## src/rtl/muxn_pkg.sv

```systemverilog
// Shared encodings and width helpers for the muxn_scan block.
package muxn_pkg;

  localparam logic MODE_MANUAL = 1'b0;
  localparam logic MODE_SCAN   = 1'b1;

  typedef enum logic {
    ST_MANUAL = 1'b0,
    ST_SCAN   = 1'b1
  } state_e;

  // Index width that never collapses to zero bits (values 1 and 2 both need one bit).
  function automatic int unsigned clog2_min1(input int unsigned v);
    return (v <= 32'd2) ? 32'd1 : 32'($clog2(v));
  endfunction

endpackage

```

## src/rtl/muxn_comb.sv

```systemverilog
// Combinational N:1 selector of W-bit channels; out-of-range s yields zero.
module muxn_comb
  import muxn_pkg::*;
#(
  parameter int unsigned N  = 4,
  parameter int unsigned W  = 8,
  parameter int unsigned SW = clog2_min1(N)
) (
  input  logic [N*W-1:0] x,
  input  logic [SW-1:0]  s,
  output logic [W-1:0]   y
);

  // Pick channel s from the flattened input vector.
  always_comb begin
    y = '0;
    for (int unsigned i = 0; i < N; i++) begin
      if (s == SW'(i)) y = x[i*W +: W];
    end
  end

endmodule

```

## src/rtl/muxn_scan.sv

```systemverilog
// Registered N-channel mux with manual select and auto-scan, plus channel index and change strobe.
module muxn_scan
  import muxn_pkg::*;
#(
  parameter  int unsigned N     = 4,
  parameter  int unsigned W     = 8,
  parameter  int unsigned DWELL = 4,
  localparam int unsigned SW    = clog2_min1(N)
) (
  input  logic           clk,
  input  logic           rst_n,
  input  logic [N*W-1:0] x,
  input  logic [SW-1:0]  sel,
  input  logic           mode,
  input  logic           hold,
  output logic [W-1:0]   f,
  output logic [SW-1:0]  ch,
  output logic           valid
);

  localparam int unsigned   CW       = clog2_min1(DWELL);
  localparam logic [CW-1:0] CNT_LAST = CW'(DWELL - 1);
  localparam logic [SW-1:0] CH_LAST  = SW'(N - 1);
  localparam logic [SW:0]   N_EXT    = (SW + 1)'(N);

  state_e        r_state;
  state_e        w_state_nxt;
  logic [CW-1:0] r_cnt;
  logic [CW-1:0] w_cnt_nxt;
  logic [SW-1:0] r_ch;
  logic [SW-1:0] w_ch_nxt;
  logic [W-1:0]  r_f;
  logic [W-1:0]  w_f_nxt;
  logic          r_valid;
  logic          w_sel_ok;

  // Compare one bit wider so a power-of-two N does not wrap to zero.
  assign w_sel_ok = ({1'b0, sel} < N_EXT);

  // State register; frozen while hold is high.
  always_ff @(posedge clk or negedge rst_n) begin
    if (!rst_n)     r_state <= ST_MANUAL;
    else if (!hold) r_state <= w_state_nxt;
  end

  // Next state simply tracks the mode input.
  always_comb begin
    w_state_nxt = ST_MANUAL;
    if (mode == MODE_SCAN) w_state_nxt = ST_SCAN;
  end

  // Next channel and dwell count; the MANUAL->SCAN switch edge only arms the scan.
  always_comb begin
    w_ch_nxt  = r_ch;
    w_cnt_nxt = '0;
    if (mode == MODE_MANUAL) begin
      if (w_sel_ok) w_ch_nxt = sel;
    end else if (r_state == ST_SCAN) begin
      if (r_cnt == CNT_LAST) begin
        w_cnt_nxt = '0;
        w_ch_nxt  = (r_ch == CH_LAST) ? '0 : r_ch + SW'(1);
      end else begin
        w_cnt_nxt = r_cnt + CW'(1);
      end
    end
  end

  muxn_comb #(
    .N  (N),
    .W  (W),
    .SW (SW)
  ) u_sel (
    .x (x),
    .s (w_ch_nxt),
    .y (w_f_nxt)
  );

  // Datapath registers: data, channel, strobe and dwell counter.
  always_ff @(posedge clk or negedge rst_n) begin
    if (!rst_n) begin
      r_ch    <= '0;
      r_f     <= '0;
      r_valid <= 1'b0;
      r_cnt   <= '0;
    end else if (hold) begin
      r_valid <= 1'b0;
    end else begin
      r_ch    <= w_ch_nxt;
      r_f     <= w_f_nxt;
      r_valid <= (w_ch_nxt != r_ch);
      r_cnt   <= w_cnt_nxt;
    end
  end

  assign f     = r_f;
  assign ch    = r_ch;
  assign valid = r_valid;

endmodule

```

## config.mk

```make
export PLATFORM = ihp-sg13g2
export DESIGN_NAME = muxn_scan
export DESIGN_NICKNAME = d
export VERILOG_FILES = /design/src/rtl/muxn_pkg.sv /design/src/rtl/muxn_comb.sv /design/src/rtl/muxn_scan.sv
export SDC_FILE = /design/constraint.sdc
export NUM_CORES = 1
export LEC_CHECK = 0
export ABC_CLOCK_PERIOD_IN_PS = 1090
export BUFFER_PORTS_ARGS = -buffer_cell sg13g2_buf_2
export CELL_PAD_IN_SITES_DETAIL_PLACEMENT = 0
export CELL_PAD_IN_SITES_GLOBAL_PLACEMENT = 1
export CORE_ASPECT_RATIO = 0.7
export CORE_MARGIN = 20
export CORE_UTILIZATION = 33
export CTS_CLUSTER_DIAMETER = 60
export DETAILED_ROUTE_END_ITERATION = 7
export PLACE_DENSITY_LB_ADDON = 0.1
export SYNTH_ARGS = -nofsm -noshare
export SYNTH_HDL_FRONTEND = slang
export SYNTH_SLANG_ARGS = --single-unit
export TNS_END_PERCENT = 100
```

## constraint.sdc

```tcl
create_clock -name clk -period 1.09 [get_ports clk]
set_input_delay 0 -clock clk [delete_from_list [all_inputs] [get_ports clk]]
set_output_delay 0 -clock clk [all_outputs]
set_load 0.005 [all_outputs]
```

==> metrics.cfg, run 1 <==
[route]
first_pass_iters=4
vias=1290
drt_wl_total_um=5490
drt_iter0_markers=61
route.detailed.drc=0
antenna_left=0
vias_per_cell=5.94
post_drt_wl_per_cell_um=25.3

[finish]
n_fill_cell=348
regArea_um2=693
multiInputGateArea_um2=1130
nets=257
syn_to_final_growth_pct=34.2
antenna_cells=0
drive_gt1_share_pct=31.3
fin_util_pct=47.6

[power_and_ir_drop]
power_density_nw_per_um2=517
total_power_mw=1.37
p_leak_nw=197
vdd_ir_drop_max_v=0.00705

[clock_network]
root_buffer=buf_4
htree_levels=1
cts.sink_count=14
holdBufCountCts=0
insertion_delay_ns=0.18
cts_buffer_depth=2
cts_tree=built
clkTransAtPathRegs_ns=0.05
cts_made_buffers=3

[floorplanning]
initial_utilization_pct=35.4
die_w_um=132
tap-cell-count=0
coreArea_um2=5570
ios=49
die_area_um2=13900
row_count=16
die_y_um=105

[critical_path]
crit_slowest_cell=dfrbpq_2
start_kind=register
critPathBufInv=1
cp_max_fo=5
worstPathCellList=nand4_1 > a221oi_1 > buf_2 > mux2_1 > nand2_1 > a22oi_1
required_ns=1.14
cp.arrival_ns=1.16
cpPeakStageDelay_ns=0.21
setup.worst_path.end_class=register
cpLargestDelayFamily=compound AO/OA/AOI/OAI gates
critPathKind=register to register

[synthesis]
ys_ff_latch=14
synth.avg_cell_area_um2=13.7
syn_nets=182
yosysSeqAreaShare_pct=34.7
synthCells=144
synth_ff_type=dfrbpq_1
ys_warn_count=1
synth.distinct_cells=25
syn_area_um2=1980

[outcome]
status=complete, but fails checks
failed_checks=setup timing

[timing]
final.setup.tns_ns=-0.0191
min_period_ns=1.10
maxSlewHeadroom_pct=89.6
rsz0062_at_grt=yes
setup_ws_ns=-0.0137
drv_slew=0
fin_crit_sh_pct=101
hold-worst-slack_ns=0.0124
fin_skew_ns=0.00176
clock.fmax_ghz=0.906
hold_viol=0
drv_fanout=0
setup_viol=4
tightest_slew_ns=0.261

[placed_design]
port-buffer-count=48
gp_congestion=0.511
dpl.hpwl_um=4610

[grt]
grtUsageTotal_pct=5.33
antenna_found_initial=0
grt_pass1_wl_um=8370
grt_overflow=0
grt_max_degree=9
grt_pass1_vias=1360

[worst_hold_path]
min_path_type=input port to register

[run]
cap_violations=0

==> final timing paths <==
| kind | slack, ns | cells after the start | startpoint | end |
|---|---|---|---|---|
| worst max-delay path | -0.01 | 6 | r_cnt[0] | f[1] |
| worst min register to register | 0.30 | 2 | f[7] | f[7] |
| worst max register to register | -0.01 | 6 | r_cnt[0] | f[1] |
| min in group asynchronous | 0.06 | 1 | rst_n | f[5] |
| worst min-delay path | 0.01 | 2 | hold | valid |
| max in group asynchronous | 0.71 | 2 | rst_n | r_cnt[1] |
==> cells in the final DEF (no fill, tap or decap), types with 4 or more instances in the layout <==
cell type and count:
and2_1 6, nor2_1 4, nor2b_1 8, a221oi_1 9
o21ai_1 23, mux2_1 5, dfrbpq_2 4, buf_1 24
buf_4 4, inv_1 11, dfrbpq_1 10, a22oi_1 14
xnor2_1 4, nand2_1 13, nand4_1 6, buf_2 54
==> registers in the layout, indices dropped and copies added (netlist names) <==
| signal | cells |
|---|---|
| r_state | 1 |
| r_cnt | 2 |
| f | 8 |
| ch | 2 |
| valid | 1 |
==> stage by stage <==
step                area, um^2  worst slack [ns]  cells
floorplan                 1980            0.0456    144
global placement          2550          0.000114    210
detailed placement        2550           -0.0352    210
CTS                       2610           0.00429    214
global route              2650            -0.103    217
finish                    2650           -0.0137    217
==> layer usage <==
metal	up-vias	GRT usage, %	wire (um)
Metal1	680	-	-
Metal2	581	12.1	2600
Metal3	29	9.55	2800
Metal4	0	0	97
Metal5	-	0	0
==> synth_stat cells (3+ instances only) <==
master	number	share of area, %
nand2_1	13	4.8
a221oi_1	9	6.6
nor2_1	4	1.5
buf_1	6	2.2
inv_1	11	3.0
nor3_1	3	1.4
nor2b_1	8	3.7
nand4_1	6	3.3
a22oi_1	14	7.7
o21ai_1	23	11
dfrbpq_1	14	35
a21oi_1	3	1.4
buf_2	4	1.8
xnor2_1	4	2.9
mux2_1	5	4.6
and2_1	7	3.2
==> final cells by class <==
| type | instances | share of cell area (%) |
|---|---|---|
| multi-input combinational | 108 | 42.6 |
| timing repair buffer | 81 | 27.4 |
| sequential | 14 | 26.1 |
| inverter | 11 | 2.26 |
| clock buffer | 3 | 1.64 |
==> repair_timing <==
item                                    CTS  global route
pin swaps                                 3             5
gates resized for setup                   4             5
gates cloned                              0             0
endpoints found under the setup margin    6             8
hold endpoints to repair                  0             0
setup buffers                             1             3
==> logic make-up (layout without fill, tap and decap cells) <==
kind of cell	count (synthesis)	after routing	share of synthesized area, %
compound gates	51	51	27.6
xor+xnor	4	4	2.94
buf+inv	22	95	8.27
flops	14	14	34.7
simple gates	48	48	21.9
mux	5	5	4.59
==> report_power, final <==
| part | switching, mW | total, mW | internal [mW] |
|---|---|---|---|
| registers | 0.0274 | 0.796 | 0.769 |
| logic | 0.182 | 0.367 | 0.185 |
| clock network | 0.106 | 0.208 | 0.102 |
No activity file was read; power rests on OpenSTA's default activity.
==> run 2, diff against run 1 <==
Settings changed: CORE_ASPECT_RATIO 0.7 to default, REMOVE_ABC_BUFFERS from default to 1, SYNTH_HIERARCHICAL from default to 1.
==> run 2 against run 1 <==
Effect of this change: the flow still finishes with violations (setup timing); non-clock buffer count shrank 3; maximum frequency is 9.9% lower; final area is 17% lower; clock skew up 0.0080 ns; sequential share of layout area rose by 5.4 points; first-iteration DRC count down 41%; final cell count shrank 34%; synthesized cell count decreased by 53%; wire length fell by 29%; critical endpoint is now f[6]; largest power group unchanged; highest routed layer unchanged.
==> metrics.cfg, run 2 <==
[outcome]
status=complete, but fails checks
failed_checks=setup timing

[placed_design]
port-buffer-count=48
gp_congestion=0.578
dpl_cell_area_um2=2080
dpl.hpwl_um=3160
place_ws_ns=-0.123

[finish]
nets=184
drive_gt1_share_pct=41.7
antenna_cells=0
fin_util_pct=50.0
layout_common_cells=buf_2 (53), buf_1 (26), dfrbpq_1 (12)
largest_reg_flops=8
layout_commonest_cell=buf_2
post-route-cell-area_um2=2190
n_fill_cell=261
syn_to_final_growth_pct=40.2

[clock_network]
cts_tree=built
cts_buffer_depth=2
root_buffer=buf_2
cts.sink_count=14
clkTransAtPathRegs_ns=0.09
htree_levels=1
insertion_delay_ns=0.18
cts_made_buffers=3
holdBufCountCts=0

[synthesis]
ys_ff_latch=14
synth_ff_type=dfrbpq_1
yosysSeqAreaShare_pct=44.0
syn_area_um2=1560
yosysMostFrequentCell=dfrbpq_1
netlist.area_leader.share_pct=44.0
synthCells=67
synth.top_cells.by_count=dfrbpq_1 (14), mux2_1 (8), mux4_1 (8)
synth.area.top_cells=dfrbpq_1 (44%), mux4_1 (20%), mux2_1 (9.3%)
synth_top_area_cell=dfrbpq_1
synth.avg_cell_area_um2=23.3
synth.distinct_cells=21
ys_warn_count=4

[critical_path]
cp.arrival_ns=1.30
setup.worst_path.end_class=register
cp_max_fo=8
r2r_cells=8
critPathKind=register to register
cpLargestDelayFamily=multiplexers
critPathBufInv=3
required_ns=1.16
worstPathCellList=buf_2 > nand3_1 > buf_1 > xnor2_1 > a21oi_2 > buf_8 > mux4_1 > mux2_1
crit_start=r_state
cpPeakStageDelay_ns=0.22
crit_slowest_cell=dfrbpq_2
reg2reg_from=r_state
start_kind=register
path_depth=8

[grt]
grt_pass1_vias=854
antenna_found_initial=0
grtUsageTotal_pct=4.68
grt_pass1_wl_um=5880
grt_max_degree=9
grt_overflow=0

[route]
drt_wl_total_um=3910
drt_iter0_markers=36
vias_per_cell=5.47
route.metal4.wl_um=60
metal2_length_um=2070
route.detailed.drc=0
antenna_left=0
wl_metal3_um=1780
post_drt_wl_per_cell_um=27.2
vias=787
first_pass_iters=4

[timing]
setup_viol=8
fin_crit_sh_pct=112
rsz0062_at_grt=yes
clock.fmax_ghz=0.817
maxSlewHeadroom_pct=90.2
hold_viol=0
drv_fanout=0
tightest_slew_ns=0.246
fin_skew_ns=0.00979
setup_ws_ns=-0.135
drv_slew=0
min_period_ns=1.22

[power_and_ir_drop]
p_leak_nw=150
vdd_ir_drop_max_v=0.00482
power_density_nw_per_um2=597
total_power_mw=1.31

[worst_hold_path]
min_path_type=input port to async pin

[floorplanning]
initial_utilization_pct=35.6
die_area_um2=11800
coreArea_um2=4380
ios=49
tap-cell-count=0
row_count=17
die_y_um=109
die_w_um=109

[run]
cap_violations=0

-- run 2: cell types whose count changed in the layout (fill, tap and decap cells not counted), moves of 8 or more --
cell	before	now
nor2b_1	8	0
o21ai_1	23	4
nand2_1	13	2
mux4_1	0	8
a221oi_1	9	0
a22oi_1	14	2
-- run 2: layout make-up --
class	count	area [um^2]	share of cell area [%]
Clock buffer	3	27.2	1.24
Inverter	4	21.8	0.995
Multi-Input combinational cell	45	760	34.7
Sequential cell	14	689	31.5
Timing Repair Buffer	78	689	31.5
-- run 2: layer usage --
metal	global-route usage [%]	vias to the layer above	share of wire, %
Metal4	0.161	0	1.5
Metal2	11.8	350	53
Metal3	7.35	12	45
Metal1	-	425	-
Metal5	0	-	0
-- run 2: stage by stage --
stage                     TNS (ns)  instances  hold WS (ns)
after floorplan              -3.36         63        0.0738
after global placement      -0.893        132         0.223
after detailed placement    -0.897        132         0.222
after CTS                   -0.816        143        0.0364
after global routing         -1.44        144        0.0420
final                       -0.976        144        0.0471
-- run 2: final timing paths --
path / to / slack (ns)
max in group asynchronous: f[3] / 0.72
max reg2reg: f[6] / -0.13
min in group clk: ch[1] / 0.05
min: ch[0] / 0.05
min reg2reg: f[3] / 0.33
max: f[6] / -0.13
-- run 2: worst reg2reg max path, stage by stage, from the launching register on --
cell and delay (ns):
dfrbpq_2 0.22, buf_2 0.08, nand3_1 0.11, buf_1 0.10, xnor2_1 0.10, a21oi_2 0.08
buf_8 0.10, mux4_1 0.22, mux2_1 0.11
-- run 2: report_power, final --
| part | internal [mW] | switching [mW] | total (mW) |
|---|---|---|---|
| combinational | 0.216 | 0.122 | 0.338 |
| sequential | 0.781 | 0.0244 | 0.805 |
| clock | 0.0558 | 0.108 | 0.164 |
-- run 2: what timing repair did --
item	CTS	global route
pin swaps	5	4
setup endpoints to repair	8	10
setup buffers	8	3
gates resized for setup	5	1
-- run 2: kinds of logic after synthesis --
kind of cell / share of synthesized area (%)
multiplexers: 28.8
AND/OR/NAND/NOR: 8.72
flip-flops: 44.0
AO/OA/AOI/OAI: 6.51
buffers and inverters: 8.26
XOR/XNOR: 3.72
==> run 3, diff against run 2 <==
Settings changed: ABC_AREA from default to 1, CORE_ASPECT_RATIO from default to 0.7, CORE_UTILIZATION 33 to 32.
==> run 3 against run 2 <==
Effect of this change: the flow still finishes with violations (setup timing); first-iteration DRC count is 42% higher; clock power is 26% higher; utilization shrank 0.25 points; highest routed layer unchanged.
==> metrics.cfg, run 3 <==
[grt]
grt_max_degree=9
grt_pass1_wl_um=7220
grt_overflow=0
grt_pass1_vias=1134
antenna_found_initial=0
grtUsageTotal_pct=4.90

[placed_design]
dpl_cell_area_um2=2310
port-buffer-count=48
place_ws_ns=-0.180
gp_congestion=0.568
dpl.hpwl_um=3760

[finish]
nets=250
largest_reg_flops=8
post-route-cell-area_um2=2520
layout_commonest_cell=buf_2
syn_to_final_growth_pct=39.0
drive_gt1_share_pct=37.6
layout_common_cells=buf_2 (52), buf_1 (21), nor2b_1 (21)
antenna_cells=0

[worst_hold_path]
min_path_type=input port to register
hold_start=mode
holdPathStages=3

[timing]
min_period_ns=1.25
drv_fanout=0
setup_ws_ns=-0.164
clock.fmax_ghz=0.797
tightest_slew_ns=0.237
hold_viol=0
maxSlewHeadroom_pct=90.5
drv_slew=0
fin_crit_sh_pct=115
rsz0062_at_grt=yes
setup_viol=9
fin_skew_ns=0.000682

[synthesis]
synth.top_cells.by_count=nor2b_1 (24), nand2_1 (18), nor2_1 (16)
netlist.area_leader.share_pct=37.9
ys_ff_latch=14
synth.area.top_cells=dfrbpq_1 (38%), nor2b_1 (12%), mux2_1 (8.0%)
yosysMostFrequentCell=nor2b_1
synth.avg_cell_area_um2=13.7
syn_area_um2=1810
yosysSeqAreaShare_pct=37.9
synth_ff_type=dfrbpq_1
synth.distinct_cells=18
ys_warn_count=4
synth_top_area_cell=dfrbpq_1
synthCells=132

[critical_path]
critPathKind=register to register
cp.arrival_ns=1.32
timing.critical_path.mode_cell=nand2_2
path_depth=12
r2r_cells=12
cpLargestDelayFamily=simple AND/OR/NAND/NOR gates
start_kind=register
required_ns=1.15
crit_slowest_cell=dfrbpq_2
cpPeakStageDelay_ns=0.20
worstPathCellList=nand2_2 > nor2b_2 > nand2_2 > buf_1 > nand3_1 > nand2_2 > buf_1 > buf_8 > nor3_1 > nor2_1 > nand2_1 > mux2_1
worstReg2RegEnd=f[0]
crit_end=f[0]
cp_max_fo=6
crit_start=r_cnt[1]
setup.worst_path.end_class=register
critPathBufInv=3
reg2reg_from=r_cnt[1]
r2r_setup_slack_ns=-0.16

[power_and_ir_drop]
total_power_mw=1.41
power_density_nw_per_um2=561
p_leak_nw=167
vdd_ir_drop_max_v=0.00569

[clock_network]
clkTransAtPathRegs_ns=0.05
root_buffer=buf_4
insertion_delay_ns=0.17
cts_made_buffers=3
cts_buffer_depth=2
htree_levels=1
cts.sink_count=14
cts_tree=built
holdBufCountCts=0

[floorplanning]
initial_utilization_pct=35.8
ios=49
die_w_um=130
row_count=15
tap-cell-count=0
die_area_um2=13400
coreArea_um2=5060
die_y_um=103

[route]
antenna_left=0
first_pass_iters=4
route.detailed.drc=0
vias_per_cell=4.88
post_drt_wl_per_cell_um=22.2
wl_metal3_um=2180
drt_wl_total_um=4670
vias=1025
metal2_length_um=2380
route.metal4.wl_um=109
drt_iter0_markers=51

[outcome]
status=complete, but fails checks
failed_checks=setup timing

[run]
cap_violations=0

[run 3: cell types whose count changed after synthesis, sizes merged, moves of 2 or more]
cell	delta
nor2b	+25
nand2	+22
nor3	+7
a21o	-2
a22oi	-2
mux4	-8
nand3	+6
nor2	+12
inv	+11
xor2	-3
[run 3: cell families (layout without fill, tap and decap cells)]
group / count (synthesis) / count (layout) / share of synthesized area (%)
AO/OA/AOI/OAI: 7 / 7 / 3.81
buffers and inverters: 18 / 96 / 9.92
AND/OR/NAND/NOR: 84 / 84 / 39.6
multiplexers: 8 / 8 / 8.02
XOR/XNOR: 1 / 1 / 0.802
flip-flops: 14 / 14 / 37.9
[run 3: tightest hold or removal path: stages]
cell and delay, ns:
buf_2 0.09, nand4_1 0.06, o21ai_1 0.04
[run 3: how the worst min path moves through the flow]
stage | end | slack, ns
2_1_floorplan | valid | 0.05
3_3_place_gp | r_cnt[1] | 0.22
3_5_place_dp | valid | 0.23
4_1_cts | r_cnt[0] | 0.04
5_1_grt | valid | 0.06
6_report | r_cnt[0] | 0.05
[run 3: where the power goes]
group / total (mW) / internal, mW / switching (mW)
combinational: 0.377 / 0.216 / 0.162
sequential: 0.829 / 0.798 / 0.0304
clock: 0.206 / 0.102 / 0.104
total: 1.41 / 1.12 / 0.296
[run 3: stage by stage]
stage	utilization, %	setup TNS, ns	cells	hold slack [ns]
final	49.7	-1.26	210	0.0486
after global placement	45.6	-0.989	197	0.220
after CTS	47.7	-0.835	206	0.0408
after global routing	49.7	-2.25	210	0.0564
after detailed placement	45.6	-1.33	197	0.226
after floorplan	-	-0.758	129	0.0499
[run 3: metal layers]
metal | up-vias | share of wire [%] | global-route usage (%)
Metal3 | 19 | 47 | 8.30
Metal5 | - | 0 | 0
Metal2 | 421 | 51 | 11.8
Metal1 | 585 | - | -
Metal4 | 0 | 2.3 | 0
[run 3: layout make-up]
cell class                      count  area (um^2)
Clock buffer                        3         43.5
Fill cell                         339         2550
Inverter                           15         85.3
Multi-Input combinational cell    100          974
Sequential cell                    14          689
Timing Repair Buffer               78          724
[run 3: repair_timing]
| item | 4_1_cts | 5_1_grt |
|---|---|---|
| gates resized for setup | 7 | 11 |
| endpoints found under the setup margin | 9 | 10 |
| pin swaps | 7 | 5 |
| setup buffers | 14 | 7 |
